$ cat src/rtl/uart_tx_serializer.sv
// uart_tx_serializer: UART transmitter for the debug unit's byte stream.
// A frame is sent LSB-first as one start bit, DBIT data bits, an optional
// even-parity bit and one stop bit. os_tx_done pulses for one cycle when the
// frame ends.
// Optional feature: define UART_TX_PARITY_EN to add the even-parity bit.
module uart_tx_serializer #(
  parameter int unsigned CLK_FREQ   = 50000000,
  parameter int unsigned BAUD_RATE  = 19200,
  parameter int unsigned DBIT       = 8,
  parameter int unsigned OVERSAMPLE = 16
) (
  input  logic       clk,
  input  logic       rst,
  input  logic [7:0] i_tx_data,
  input  logic       is_tx_start,
  output logic       o_tx,
  output logic       os_tx_done,
  output logic       o_tx_busy
);

  localparam int unsigned DIV_RAW = CLK_FREQ / (BAUD_RATE * OVERSAMPLE);
  localparam int unsigned DIV     = (DIV_RAW < 1) ? 1 : DIV_RAW;
  localparam int unsigned TICK_W  = (DIV > 1) ? $clog2(DIV) : 1;
  localparam int unsigned OS_W    = (OVERSAMPLE > 1) ? $clog2(OVERSAMPLE) : 1;
  localparam int unsigned BIT_W   = (DBIT > 1) ? $clog2(DBIT) : 1;

  typedef enum logic [2:0] {
    S_IDLE   = 3'd0,
    S_START  = 3'd1,
    S_DATA   = 3'd2,
`ifdef UART_TX_PARITY_EN
    S_PARITY = 3'd4,
`endif
    S_STOP   = 3'd3
  } state_t;

  state_t            r_state;
  state_t            w_state_next;
  logic [TICK_W-1:0] r_tick_cnt;
  logic [TICK_W-1:0] w_tick_cnt_next;
  logic [OS_W-1:0]   r_os_cnt;
  logic [OS_W-1:0]   w_os_cnt_next;
  logic [BIT_W-1:0]  r_bit_cnt;
  logic [BIT_W-1:0]  w_bit_cnt_next;
  logic [DBIT-1:0]   r_shift;
  logic [DBIT-1:0]   w_shift_next;
  logic              r_tx;
  logic              r_done;
  logic              r_busy;
  logic              w_tx_next;
  logic              w_done_next;
  logic              w_busy_next;
  logic              w_tick;
  logic              w_os_last;
  logic              w_bit_end;
`ifdef UART_TX_PARITY_EN
  logic              r_parity;
`endif

  assign w_tick    = (r_tick_cnt == TICK_W'(DIV - 1));
  assign w_os_last = (r_os_cnt == OS_W'(OVERSAMPLE - 1));
  assign w_bit_end = w_tick && w_os_last;

  // State register
  always_ff @(posedge clk) begin
    if (!rst) r_state <= S_IDLE;
    else      r_state <= w_state_next;
  end

  // Next-state and datapath next values; counters run only outside IDLE
  always_comb begin
    w_state_next    = r_state;
    w_tick_cnt_next = w_tick ? '0 : r_tick_cnt + TICK_W'(1);
    w_os_cnt_next   = r_os_cnt;
    w_bit_cnt_next  = r_bit_cnt;
    w_shift_next    = r_shift;
    if (w_tick) w_os_cnt_next = w_os_last ? '0 : r_os_cnt + OS_W'(1);
    case (r_state)
      S_IDLE: begin
        w_tick_cnt_next = '0;
        w_os_cnt_next   = '0;
        w_bit_cnt_next  = '0;
        if (is_tx_start) begin
          w_shift_next = i_tx_data[DBIT-1:0];
          w_state_next = S_START;
        end
      end
      S_START: begin
        if (w_bit_end) w_state_next = S_DATA;
      end
      S_DATA: begin
        if (w_bit_end) begin
          w_shift_next = r_shift >> 1;
          if (r_bit_cnt == BIT_W'(DBIT - 1)) begin
            w_bit_cnt_next = '0;
`ifdef UART_TX_PARITY_EN
            w_state_next   = S_PARITY;
`else
            w_state_next   = S_STOP;
`endif
          end else begin
            w_bit_cnt_next = r_bit_cnt + BIT_W'(1);
          end
        end
      end
`ifdef UART_TX_PARITY_EN
      S_PARITY: begin
        if (w_bit_end) w_state_next = S_STOP;
      end
`endif
      S_STOP: begin
        if (w_bit_end) w_state_next = S_IDLE;
      end
      default: w_state_next = S_IDLE;
    endcase
  end

  // Output decode from the upcoming state so the pins are registered
  always_comb begin
    w_tx_next   = 1'b1;
    w_done_next = (r_state == S_STOP) && w_bit_end;
    w_busy_next = (w_state_next != S_IDLE);
    case (w_state_next)
      S_START:  w_tx_next = 1'b0;
      S_DATA:   w_tx_next = w_shift_next[0];
`ifdef UART_TX_PARITY_EN
      S_PARITY: w_tx_next = r_parity;
`endif
      default:  w_tx_next = 1'b1;
    endcase
  end

  // Counters and shift register
  always_ff @(posedge clk) begin
    if (!rst) begin
      r_tick_cnt <= '0;
      r_os_cnt   <= '0;
      r_bit_cnt  <= '0;
      r_shift    <= '0;
    end else begin
      r_tick_cnt <= w_tick_cnt_next;
      r_os_cnt   <= w_os_cnt_next;
      r_bit_cnt  <= w_bit_cnt_next;
      r_shift    <= w_shift_next;
    end
  end

`ifdef UART_TX_PARITY_EN
  // Even parity of the accepted byte, captured with the data
  always_ff @(posedge clk) begin
    if (!rst)                                 r_parity <= 1'b0;
    else if (r_state == S_IDLE && is_tx_start) r_parity <= ^i_tx_data[DBIT-1:0];
  end
`endif

  // Registered line, done pulse and busy flag
  always_ff @(posedge clk) begin
    if (!rst) begin
      r_tx   <= 1'b1;
      r_done <= 1'b0;
      r_busy <= 1'b0;
    end else begin
      r_tx   <= w_tx_next;
      r_done <= w_done_next;
      r_busy <= w_busy_next;
    end
  end

  assign o_tx       = r_tx;
  assign os_tx_done = r_done;
  assign o_tx_busy  = r_busy;

endmodule
$ cat config.mk
export PLATFORM = asap7
export DESIGN_NAME = uart_tx_serializer
export DESIGN_NICKNAME = d
export VERILOG_FILES = /design/src/rtl/uart_tx_serializer.sv
export SDC_FILE = /design/constraint.sdc
export NUM_CORES = 1
export LEC_CHECK = 0
export BUFFER_PORTS_ARGS = -buffer_cell BUFx2_ASAP7_75t_R
export CORE_ASPECT_RATIO = 1.4
export CORE_MARGIN = 1
export CORE_UTILIZATION = 50
export CORNER = TC
export DETAILED_ROUTE_END_ITERATION = 10
export PLACE_DENSITY_LB_ADDON = 0.05
export SYNTH_ARGS = -nofsm -noshare
export SYNTH_HDL_FRONTEND = slang
export SYNTH_SLANG_ARGS = --single-unit
$ cat constraint.sdc
# times in ps, capacitances in fF
create_clock -name clk -period 290 [get_ports clk]
set_input_delay 14.5 -clock clk [delete_from_list [all_inputs] [get_ports clk]]
set_output_delay 14.5 -clock clk [all_outputs]
set_load 5 [all_outputs]
# After elaboration in Yosys (flattened, before gate mapping)
# Cells that the tools add are included.
# op_classes
shift,0
order_cmp,0
div,0
bitwise_logic,1
addsub,3
reduce_logical,9
n_mux,14
n_eq_ne,10
mul,0
# ops
op,count
$mux 3,7
$mux 8,2
$pmux 8 s2,1
$pmux 3 s4,1
$eq 3x2->1 const B,3
$add 8x1->8 const B,1
$eq 8x8->1 const B,1
$eq 3x1->1 const B,2
$pmux 3 s2,1
$add 4x1->4 const B,1
$eq 4x4->1 const B,1
$mux 4,1
$ne 2x2->1 const B,2
$add 3x1->3 const B,1
$eq 3x3->1 const B,1
$logic_not 3->1,1
$reduce_and 3->1,1
$reduce_bool 3->1,1
$reduce_or 3->1,1
$logic_and 1x1->1,2
$pmux 1 s2,1
$reduce_and 2->1,1
$reduce_bool 2->1,1
$reduce_or 2->1,1
$not 1->1,1
# totals
ramBits,0
out_inout_bits,3
mem_bits_ro,0
latch_bits,0
register_bits,29
in_bits,11
mem_count,0

# Depth between registers and ports, before layout
# Gate-level depths: netlist of the first run.
# depth
word_depth,6
ltp_mapped,7
mapped_depth_nobuf,5

# Least setup slack after synthesis of the first run
# OpenSTA, ideal clock, no wires.
# synth_path
path_kind,reg-to-reg
start,register r_tick_cnt[0]
end,register r_os_cnt[2]
required_time_ps,272.9
synth_period_minus_slack_ps,287.6
stages_incl_launch_ff,8
path_slack_ps,2.4
n_path_buf,2
arrival_ps,270.5
cell_sequence,DFFHQNx1 -> BUFx6f -> OR2x2 -> OR5x1 -> BUFx5 -> OR3x1 -> XOR2x2 -> AND2x2
# synth_between
elab_chain_len,1
# synth_rtl
element,line,source
from (decl),39,logic [TICK_W-1:0] r_tick_cnt;
from (signal assigned),141,r_tick_cnt <= w_tick_cnt_next;
$eq 8x8->1,60,assign w_tick = (r_tick_cnt == TICK_W'(DIV - 1));
to (signal assigned),142,r_os_cnt <= w_os_cnt_next;
to (decl),41,logic [OS_W-1:0] r_os_cnt;
# No other way between the ends.
# A chain may end at the register's enable or synchronous reset.

# Final worst setup path of the first run
# layout_path
start,register r_tick_cnt[2]
end,register r_tx (netlist: o_tx)
# layout_between
elab_chain_len,6
# layout_rtl
element,line,source
$eq 8x8->1 *,60,
$logic_and 1x1->1 *,62,assign w_bit_end = w_tick && w_os_last;
$mux 3 (on tied branches),"112, 89, 92",
$pmux 3 s4,78,case (r_state)
$eq 3x2->1 / $eq 3x1->1 (equally long branches),123,case (w_state_next)
$pmux 1 s2 *,123,
to (signal assigned),163,r_tx <= w_tx_next;
to (decl),47,logic r_tx;
# Mark *: on every way between the ends. The rest lies on a longest branch, timed or not. The select of a mux whose other input is x is not followed.

==> impl_metrics.yaml, run 1 <==
status:
  outcome: "finished, final reports clean"
worst_setup_path:
  capturing_element_type_of_the_critical_path: "register"
  startpoint_type: "register"
  critPathMaxFanout: 8
  critical_path.reg2reg.endpoint: "o_tx$_SDFF_PN1_"
  timing_worst_setup_path_type: "reg -> reg"
  worst-r2r-setup-slack_ps: 12
  cp.arrival_ps: 319
  required_arrival_time_at_the_worst_endpoint_ps: 331
  timing.reg2reg.worst_path_depth: 5
  timing.rr.start: "r_tick_cnt[2]$_SDFF_PP0_"
clock_tree:
  numClockSinks: 28
  cts_post_setup_buffers_inserted: 0
  h_tree_depth: 1
  post_cts_resized: 0
  clock_path_buffers: 2
  clock-root-buffer: "BUFx2_ASAP7_75t_R"
  tritoncts: "done"
  worst_skew_pair.late_latency_ps: 51
  cts.reportedPaths.clkPinSlew_ps: 44
  cts_inserted_buffers: 3
  cts_hold_repair.buffers: 8
layout:
  drive_gt1_frac: 0.418
  diodes: 0
  synthToLayoutAreaGrowth_pct: 17.9
  instances_no_fill: 245
  fin_nets: 202
  post_route_design_area_um2: 24.8
min_path:
  hold-path-cell-count: 4
  worst_hold_path.endpoint: "r_shift[7]$_SDFFE_PN0P_"
  hold_path_class: "in -> reg"
  hp-start: "i_tx_data[7]"
drt:
  route.detailed.wl_per_inst_um: 1.37
  drt_iter0_drc: 21
  m4WireLength_um: 9
  number_of_drc_violations_after_detailed_routing: 0
  drt_first_pass_iters: 2
  detailroute.via_count: 1379
  detail_route.wirelength.m2_um: 124
  viasPerCell: 5.63
  antenna_violating_nets_post_route: 0
  routed_wl_um: 336
  dr_wl_m3_um: 194
placement:
  place_worst_setup_slack_ps: 13.2
  gpl.final_weighted_congestion: 0.488
  post-dp-hpwl_um: 266
  placedCellCount: 233
  numPortBuffers: 13
  post_dp_cell_area_um2: 23.9
sta:
  post-route-worst-setup-slack_ps: 12.1
  report.final.setup_viol: 0
  worst_clock_skew_ps: 4.42
  setup_tns_ps: 0
  tightest_slew_ps: 70.2
  grt_setup_unrepaired: "no"
  timing.slew.headroom: 0.780
  finalCriticalPeriod_ps: 278
  maxClockFrequency_ghz: 3.60
  timing_max_transition_violations_final: 0
  finalHoldViolations: 0
  timing.final.crit_share: 0.958
logic_synthesis:
  synth_ff_type: "DFFHQNx1_ASAP7_75t_R"
  synth_warnings: 1
  combined_area_of_all_synthesized_cells_um2: 21.1
  post_synth_num_cell_types: 25
  synth_fp_nets: 170
  yosys.cell_count.top_type: "DFFHQNx1_ASAP7_75t_R"
  synth_area_leader_cell: "DFFHQNx1_ASAP7_75t_R"
  synthesis.instances: 159
  ys_top_cells_by_area: "DFFHQNx1_ASAP7_75t_R 39%, OA21x2_ASAP7_75t_R 7.3%, OAI21x1_ASAP7_75t_R 5.5%"
  syn-mean-instance-area_um2: 0.132
  synth_async_reset_ratio: 0
  synth_seq_cells: 28
  synth_top_cells_by_count: "28 x DFFHQNx1_ASAP7_75t_R, 15 x OA21x2_ASAP7_75t_R, 13 x AND3x1_ASAP7_75t_R, 13 x INVx1_ASAP7_75t_R, 13 x NAND2x1_ASAP7_75t_R"
  synth_sequential_area_ratio: 0.388
  synth_top_cell_area_share: 0.388
power:
  powerDensity_mw_per_mm2: 7500
  power_leakage_nw: 22.5
  worst_ir_drop_vdd_uv: 2800
global_route:
  largest_net_degree_at_the_start_of_global_routing: 18
  gr-total-overflow: 0
  first_global_vias: 1445
  grt_usage: 0.0618
  first_pass_grt_wire_length_um: 590
die:
  die_area_um2: 72.4
  floorplan.initialDensity: 0.511
  floorplan.rows: 28
  core-area_um2: 41.2
  width_of_the_chip_um: 7.48
  dieHeight_um: 9.68
  i_o_pin_cnt: 14
run:
  cap_viol_max_count: 0
[how the worst max path moves through the flow]
stage,slack [ps],cells after the start,start,endpoint
6_report,12,5,r_tick_cnt[2]$_SDFF_PP0_,o_tx$_SDFF_PN1_
5_1_grt,4,5,r_tick_cnt[2]$_SDFF_PP0_,o_tx$_SDFF_PN1_
4_1_cts,12,5,r_tick_cnt[2]$_SDFF_PP0_,o_tx$_SDFF_PN1_
3_5_place_dp,13,5,r_tick_cnt[2]$_SDFF_PP0_,o_tx$_SDFF_PN1_
3_3_place_gp,17,5,r_tick_cnt[2]$_SDFF_PP0_,o_tx$_SDFF_PN1_
2_1_floorplan,2,7,r_tick_cnt[0]$_SDFF_PP0_,r_os_cnt[2]$_SDFFE_PP0P_
[cells in the final DEF (no fill, tap or decap), types with 3 or more instances in the layout]
master and count:
BUFx2_ASAP7_75t_R 25, AND5x1_ASAP7_75t_R 3, XNOR2x2_ASAP7_75t_R 3, OA21x2_ASAP7_75t_R 15, AND2x2_ASAP7_75t_R 12, INVx1_ASAP7_75t_R 13
OR3x1_ASAP7_75t_R 5, XOR2x2_ASAP7_75t_R 3, NOR2x1_ASAP7_75t_R 11, OAI21x1_ASAP7_75t_R 10, AND3x1_ASAP7_75t_R 13, DFFHQNx1_ASAP7_75t_R 28
NAND2x1_ASAP7_75t_R 13, BUFx3_ASAP7_75t_R 13, AO21x1_ASAP7_75t_R 3, OR4x1_ASAP7_75t_R 6, OA31x2_ASAP7_75t_R 3
[layout make-up]
| cell class | instances | area [µm²] |
|---|---|---|
| tap | 56 | 1.63 |
| fill | 249 | 16.4 |
| timing repair buffer | 36 | 2.89 |
| clock buffer | 3 | 0.219 |
| inverter | 13 | 0.569 |
| sequential | 28 | 8.16 |
| multi-input combinational | 109 | 11.3 |
[per-stage QoR]
stage | hold WS [ps] | power, mW | utilization
floorplan | 17.1 | 0.141 | -
global route | 14.5 | 0.191 | 0.602
CTS | 0.119 | 0.187 | 0.600
detailed placement | 61.3 | 0.146 | 0.581
finish | 15.5 | 0.186 | 0.602
global placement | 60.9 | 0.146 | 0.581
[where the power goes]
part	internal [mW]	switching (mW)
sequential	0.116	0.00210
clock	0.0109	0.0322
combinational	0.0123	0.0120
[registers in the layout, summed over array words and instances, names as in the netlist]
register and cells:
os_tx_done 1, o_tx 1, r_os_cnt 4, r_bit_cnt 3, o_tx_busy 1, r_tick_cnt 8
r_shift 8, r_state 2
[critical path: stages (launching register included)]
cell and delay [ps]:
DFFHQNx1_ASAP7_75t_R 77, AND2x2_ASAP7_75t_R 28, AND5x1_ASAP7_75t_R 61, AND3x1_ASAP7_75t_R 46, XNOR2x2_ASAP7_75t_R 30, OA31x2_ASAP7_75t_R 25
[kinds of logic after synthesis]
family	synth area share
xor gates and xnor gates	0.0457
and+or+nand+nor	0.302
buffers and inverters	0.0734
AOI/OAI and AO/OA	0.191
DFF	0.388
[layer usage]
metal	vias up	global-route usage	share of wire
M7	-	0	0
M6	0	0	0
M5	0	0.0196	0.027
M4	9	0.0100	0.027
M3	34	0.153	0.58
M2	733	0.112	0.37
M1	603	-	-
No activity file was read; power rests on OpenSTA's default activity.
==> run 2: changes to the inputs <==
--- a/config.mk
+++ b/config.mk
@@ -8,7 +8,7 @@
 export BUFFER_PORTS_ARGS = -buffer_cell BUFx2_ASAP7_75t_R
 export CORE_ASPECT_RATIO = 1.4
 export CORE_MARGIN = 1
-export CORE_UTILIZATION = 50
+export CORE_UTILIZATION = 45
 export CORNER = TC
 export DETAILED_ROUTE_END_ITERATION = 10
 export PLACE_DENSITY_LB_ADDON = 0.05
==> impl_metrics.yaml, run 2 (synthesis gave the netlist of run 1 again) <==
layout:
  post-route-util: 0.556
  fillCellCount: 249
  synthToLayoutAreaGrowth_pct: 18.3
  mostFrequentLayoutCells: "27 x DFFHQNx1_ASAP7_75t_R, 26 x BUFx2_ASAP7_75t_R, 15 x OA21x2_ASAP7_75t_R"
  mostFrequentLayoutCell: "DFFHQNx1_ASAP7_75t_R"
  multi_input_combinational_cell_area_um2: 11.3
  diodes: 0
  post_route_design_area_um2: 24.9
  ff_latch_area_um2: 8.18
  drive_gt1_frac: 0.426
  layout_top_registers: "r_shift x8, r_tick_cnt x8, r_os_cnt x4"
  fin_nets: 203
power:
  power.switching_fraction: 0.246
  p_sw_uw: 45.5
  powerDensity_mw_per_mm2: 7430
  sequentialPowerShare: 0.642
  power_leakage_nw: 22.5
  cellInternalPower_uw: 140
  worst_ir_drop_vdd_uv: 4230
  pwr-share-clk: 0.229
  comb_power_share: 0.129
global_route:
  gr-total-overflow: 0
  grt_usage: 0.0575
  largest_net_degree_at_the_start_of_global_routing: 18
  first_global_vias: 1448
  first_pass_grt_wire_length_um: 581
sta:
  worst_clock_skew_ps: 5.73
  finalCriticalPeriod_ps: 282
  maxClockFrequency_ghz: 3.55
  finalHoldViolations: 0
  report.final.setup_viol: 0
  timing.final.crit_share: 0.971
  tightest_slew_ps: 67.9
  hold_slack_ps: 16.1
  post-route-worst-setup-slack_ps: 8.29
  setup_tns_ps: 0
  timing_max_transition_violations_final: 0
  timing.slew.headroom: 0.788
  grt_setup_unrepaired: "no"
drt:
  viasPerCell: 5.67
  detailroute.via_count: 1407
  number_of_drc_violations_after_detailed_routing: 0
  routed_wl_um: 333
  route.detailed.wl_per_inst_um: 1.34
  drt_first_pass_iters: 2
  drt_iter0_drc: 7
  antenna_violating_nets_post_route: 0
worst_setup_path:
  crit_family: "simple AND/OR/NAND/NOR gates"
  startpoint_type: "register"
  capturing_element_type_of_the_critical_path: "register"
  timing_worst_setup_path_type: "reg -> reg"
  cp.arrival_ps: 333
  critPathMaxFanout: 6
  critical-path-slowest-cell: "DFFHQNx1_ASAP7_75t_R"
  path_cells: "OR2x2, OR5x1, BUFx3, OA21x2, OR4x1, OA31x2"
  required_arrival_time_at_the_worst_endpoint_ps: 342
  critical-path-max-stage-delay_ps: 74
  cp_num_buf_inv: 1
run:
  cap_viol_max_count: 0
placement:
  post_dp_cell_area_um2: 23.9
  post-dp-hpwl_um: 259
  numPortBuffers: 13
  place_worst_setup_slack_ps: 6.19
  gpl.final_weighted_congestion: 0.487
die:
  floorplan.rows: 29
  dieHeight_um: 10.1
  core-area_um2: 44.8
  floorplan.initialDensity: 0.470
  width_of_the_chip_um: 7.78
  i_o_pin_cnt: 14
  die_area_um2: 78.5
clock_tree:
  cts_inserted_buffers: 3
  worst_skew_pair.late_latency_ps: 51
  h_tree_depth: 1
  cts.reportedPaths.clkPinSlew_ps: 44
  clock-root-buffer: "BUFx2_ASAP7_75t_R"
  clock_path_buffers: 2
  tritoncts: "done"
  numClockSinks: 28
status:
  outcome: "finished, final reports clean"
min_path:
  hold_path_class: "in -> reg"
## run 2: cell types whose count changed in the layout (fill, tap and decap cells not counted), sizes merged
| cell | delta |
|---|---|
| BUF | +1 |
## run 2: power groups by stage
stage	logic, mW	clock network [mW]	registers (mW)
2_1_floorplan	0.0177	0	0.124
3_3_place_gp	0.0215	0	0.124
3_5_place_dp	0.0218	0	0.124
4_1_cts	0.0237	0.0433	0.119
5_1_grt	0.0252	0.0455	0.119
6_report	0.0239	0.0424	0.119
## run 2: area by class of cell
type	instances	area share
multi-input cells	109	0.456
flip-flops and latches	28	0.328
repair buffers	37	0.117
well taps	58	0.0679
inverters	13	0.0228
clock buffers	3	0.00878
## run 2: stage by stage
| step | instances | power [mW] |
|---|---|---|
| after floorplan | 159 | 0.141 |
| after global placement | 235 | 0.146 |
| after detailed placement | 235 | 0.146 |
| after CTS | 246 | 0.186 |
| after global routing | 248 | 0.190 |
| final | 248 | 0.185 |
## run 2: repair_timing
item | CTS | global route
hold buffers | 8 | 2
setup buffers | 0 | 0
endpoints found under the setup margin | 0 | 1
gates resized for setup | 0 | 1
hold endpoints to repair | 6 | 2
## run 2: metal layers
| metal | global-route usage | share of wire | wire (µm) |
|---|---|---|---|
| M2 | 0.121 | 0.39 | 131 |
| M3 | 0.122 | 0.52 | 172 |
| M4 | 0.0135 | 0.051 | 17 |
| M5 | 0.0229 | 0.033 | 11 |
| M6 | 0 | 0 | 0 |
| M7 | 0 | 0 | 0 |
## run 2: path summary, 6_finish.rpt
check	start	to	slack (ps)	cells past startpoint
max reg2reg	r_tick_cnt[0]$_SDFF_PP0_	o_tx$_SDFF_PN1_	8	6
min reg2reg	r_shift[7]$_SDFFE_PN0P_	r_shift[6]$_SDFFE_PN0P_	72	2
max	r_tick_cnt[0]$_SDFF_PP0_	o_tx$_SDFF_PN1_	8	6
min	i_tx_data[1]	r_shift[1]$_SDFFE_PN0P_	16	5
## run 2: worst min-delay path: stages
cell and delay, ps:
BUFx2_ASAP7_75t_R 15, BUFx2_ASAP7_75t_R 18, NAND2x1_ASAP7_75t_R 12, OAI21x1_ASAP7_75t_R 8, OA21x2_ASAP7_75t_R 23
==> run 3: changes to the inputs <==
--- a/config.mk
+++ b/config.mk
@@ -8,7 +8,7 @@
 export BUFFER_PORTS_ARGS = -buffer_cell BUFx2_ASAP7_75t_R
 export CORE_ASPECT_RATIO = 1.4
 export CORE_MARGIN = 1
-export CORE_UTILIZATION = 45
+export CORE_UTILIZATION = 53
 export CORNER = TC
 export DETAILED_ROUTE_END_ITERATION = 10
 export PLACE_DENSITY_LB_ADDON = 0.05
==> constraint.sdc (replaced) <==
# times in ps, capacitances in fF
create_clock -name clk -period 290 [get_ports clk]
set_input_delay 43.5 -clock clk [delete_from_list [all_inputs] [get_ports clk]]
set_output_delay 43.5 -clock clk [all_outputs]
set_load 5 [all_outputs]
==> impl_metrics.yaml, run 3 (synthesis gave the netlist of run 1 again) <==
clock_tree:
  cts_hold_repair.buffers: 0
  clock_path_buffers: 2
  cts_inserted_buffers: 3
  numClockSinks: 28
  cts.reportedPaths.clkPinSlew_ps: 48
  h_tree_depth: 1
  post_cts_resized: 0
  clock-root-buffer: "BUFx2_ASAP7_75t_R"
  tritoncts: "done"
  worst_skew_pair.late_latency_ps: 53
  cts_post_setup_buffers_inserted: 0
sta:
  grt_setup_unrepaired: "no"
  timing.slew.headroom: 0.731
  report.final.setup_viol: 0
  timing.final.crit_share: 0.960
  hold_slack_ps: 25.1
  maxClockFrequency_ghz: 3.59
  setup_tns_ps: 0
  worst_clock_skew_ps: 6.16
  tightest_slew_ps: 86.1
  finalCriticalPeriod_ps: 278
  timing_max_transition_violations_final: 0
  finalHoldViolations: 0
layout:
  mostFrequentLayoutCells: "28 x DFFHQNx1_ASAP7_75t_R, 16 x BUFx2_ASAP7_75t_R, 15 x OA21x2_ASAP7_75t_R"
  instances_no_fill: 236
  fillCellCount: 226
  mostFrequentLayoutCell: "DFFHQNx1_ASAP7_75t_R"
  fin_nets: 194
  multi_input_combinational_cell_area_um2: 11.3
  post-route-util: 0.630
  layout_top_registers: "r_shift x8, r_tick_cnt x8, r_os_cnt x4"
  drive_gt1_frac: 0.396
  ff_latch_area_um2: 8.16
  diodes: 0
  synthToLayoutAreaGrowth_pct: 15.4
drt:
  number_of_drc_violations_after_detailed_routing: 0
  detailroute.via_count: 1392
  m4WireLength_um: 19
  route.detailed.wl_per_inst_um: 1.47
  viasPerCell: 5.90
  drt_first_pass_iters: 2
  routed_wl_um: 346
  drt_iter0_drc: 23
  detail_route.wirelength.m2_um: 121
  antenna_violating_nets_post_route: 0
  dr_wl_m3_um: 198
run:
  cap_viol_max_count: 0
worst_setup_path:
  startpoint_type: "register"
  required_arrival_time_at_the_worst_endpoint_ps: 332
  critPathMaxFanout: 8
  cp.arrival_ps: 321
  capturing_element_type_of_the_critical_path: "register"
  timing_worst_setup_path_type: "reg -> reg"
power:
  powerDensity_mw_per_mm2: 7880
  power_leakage_nw: 22.2
  worst_ir_drop_vdd_uv: 3400
placement:
  placedCellCount: 232
  post-dp-hpwl_um: 274
  gpl.final_weighted_congestion: 0.504
  numPortBuffers: 13
global_route:
  grtUsagem4: 0.0169
  grt_usage: 0.0649
  groute.layer.m3.usage: 0.154
  first_pass_grt_wire_length_um: 583
  globalRoutem2Util: 0.121
  first_global_vias: 1442
  largest_net_degree_at_the_start_of_global_routing: 18
  gr-total-overflow: 0
  gr-max-usage-layer: "M3"
die:
  dieHeight_um: 9.46
  floorplan.initialDensity: 0.546
  i_o_pin_cnt: 14
  die_area_um2: 69.3
  core-area_um2: 38.6
  floorplan.rows: 27
  width_of_the_chip_um: 7.33
status:
  outcome: "finished, final reports clean"
min_path:
  hold_path_class: "in -> reg"
[run 3: cell types whose count changed in the layout (fill, tap and decap cells not counted), sizes merged]
| cell | before | now |
|---|---|---|
| BUF | 40 | 32 |
[run 3: final cells by class]
type	count	share of cell area
clock buffers	4	0.0138
repair buffers	28	0.0954
multi-input cells	109	0.467
inverters	13	0.0234
well taps	54	0.0648
flip-flops and latches	28	0.336
[run 3: worst paths after layout]
kind | endpoint | from | cells after the start | slack, ps
worst max-delay path | o_tx$_SDFF_PN1_ | r_tick_cnt[2]$_SDFF_PP0_ | 5 | 12
worst min-delay path | r_bit_cnt[2]$_SDFFE_PN0P_ | rst | 2 | 25
worst max register to register | o_tx$_SDFF_PN1_ | r_tick_cnt[2]$_SDFF_PP0_ | 5 | 12
worst min register to register | r_os_cnt[1]$_SDFFE_PP0P_ | r_os_cnt[1]$_SDFFE_PP0P_ | 2 | 67
[run 3: report_power, final]
part	internal (mW)	switching, mW
clock network	0.0171	0.0336
logic	0.0108	0.0116
registers	0.116	0.00212
total	0.144	0.0473
[run 3: per-layer routing]
| metal | share of wire | vias to the layer above |
|---|---|---|
| M1 | - | 588 |
| M2 | 0.35 | 744 |
| M3 | 0.57 | 50 |
| M4 | 0.055 | 10 |
| M5 | 0.020 | 0 |
| M6 | 0 | 0 |
| M7 | 0 | - |
[run 3: critical path, stage by stage, from the launching register on]
cell and delay, ps:
DFFHQNx1_ASAP7_75t_R 77, AND2x2_ASAP7_75t_R 29, AND5x1_ASAP7_75t_R 61, AND3x1_ASAP7_75t_R 46, XNOR2x2_ASAP7_75t_R 31, OA31x2_ASAP7_75t_R 25
[run 3: metrics by stage]
| step | worst slack [ps] | power, mW | area [µm²] |
|---|---|---|---|
| finish | 11.6 | 0.192 | 24.3 |
| CTS | 10.7 | 0.193 | 24.3 |
| global placement | 19.9 | 0.146 | 24.0 |
| detailed placement | 14.1 | 0.146 | 24.0 |
| global route | 3.36 | 0.197 | 24.3 |
| floorplan | 2.43 | 0.141 | 21.1 |
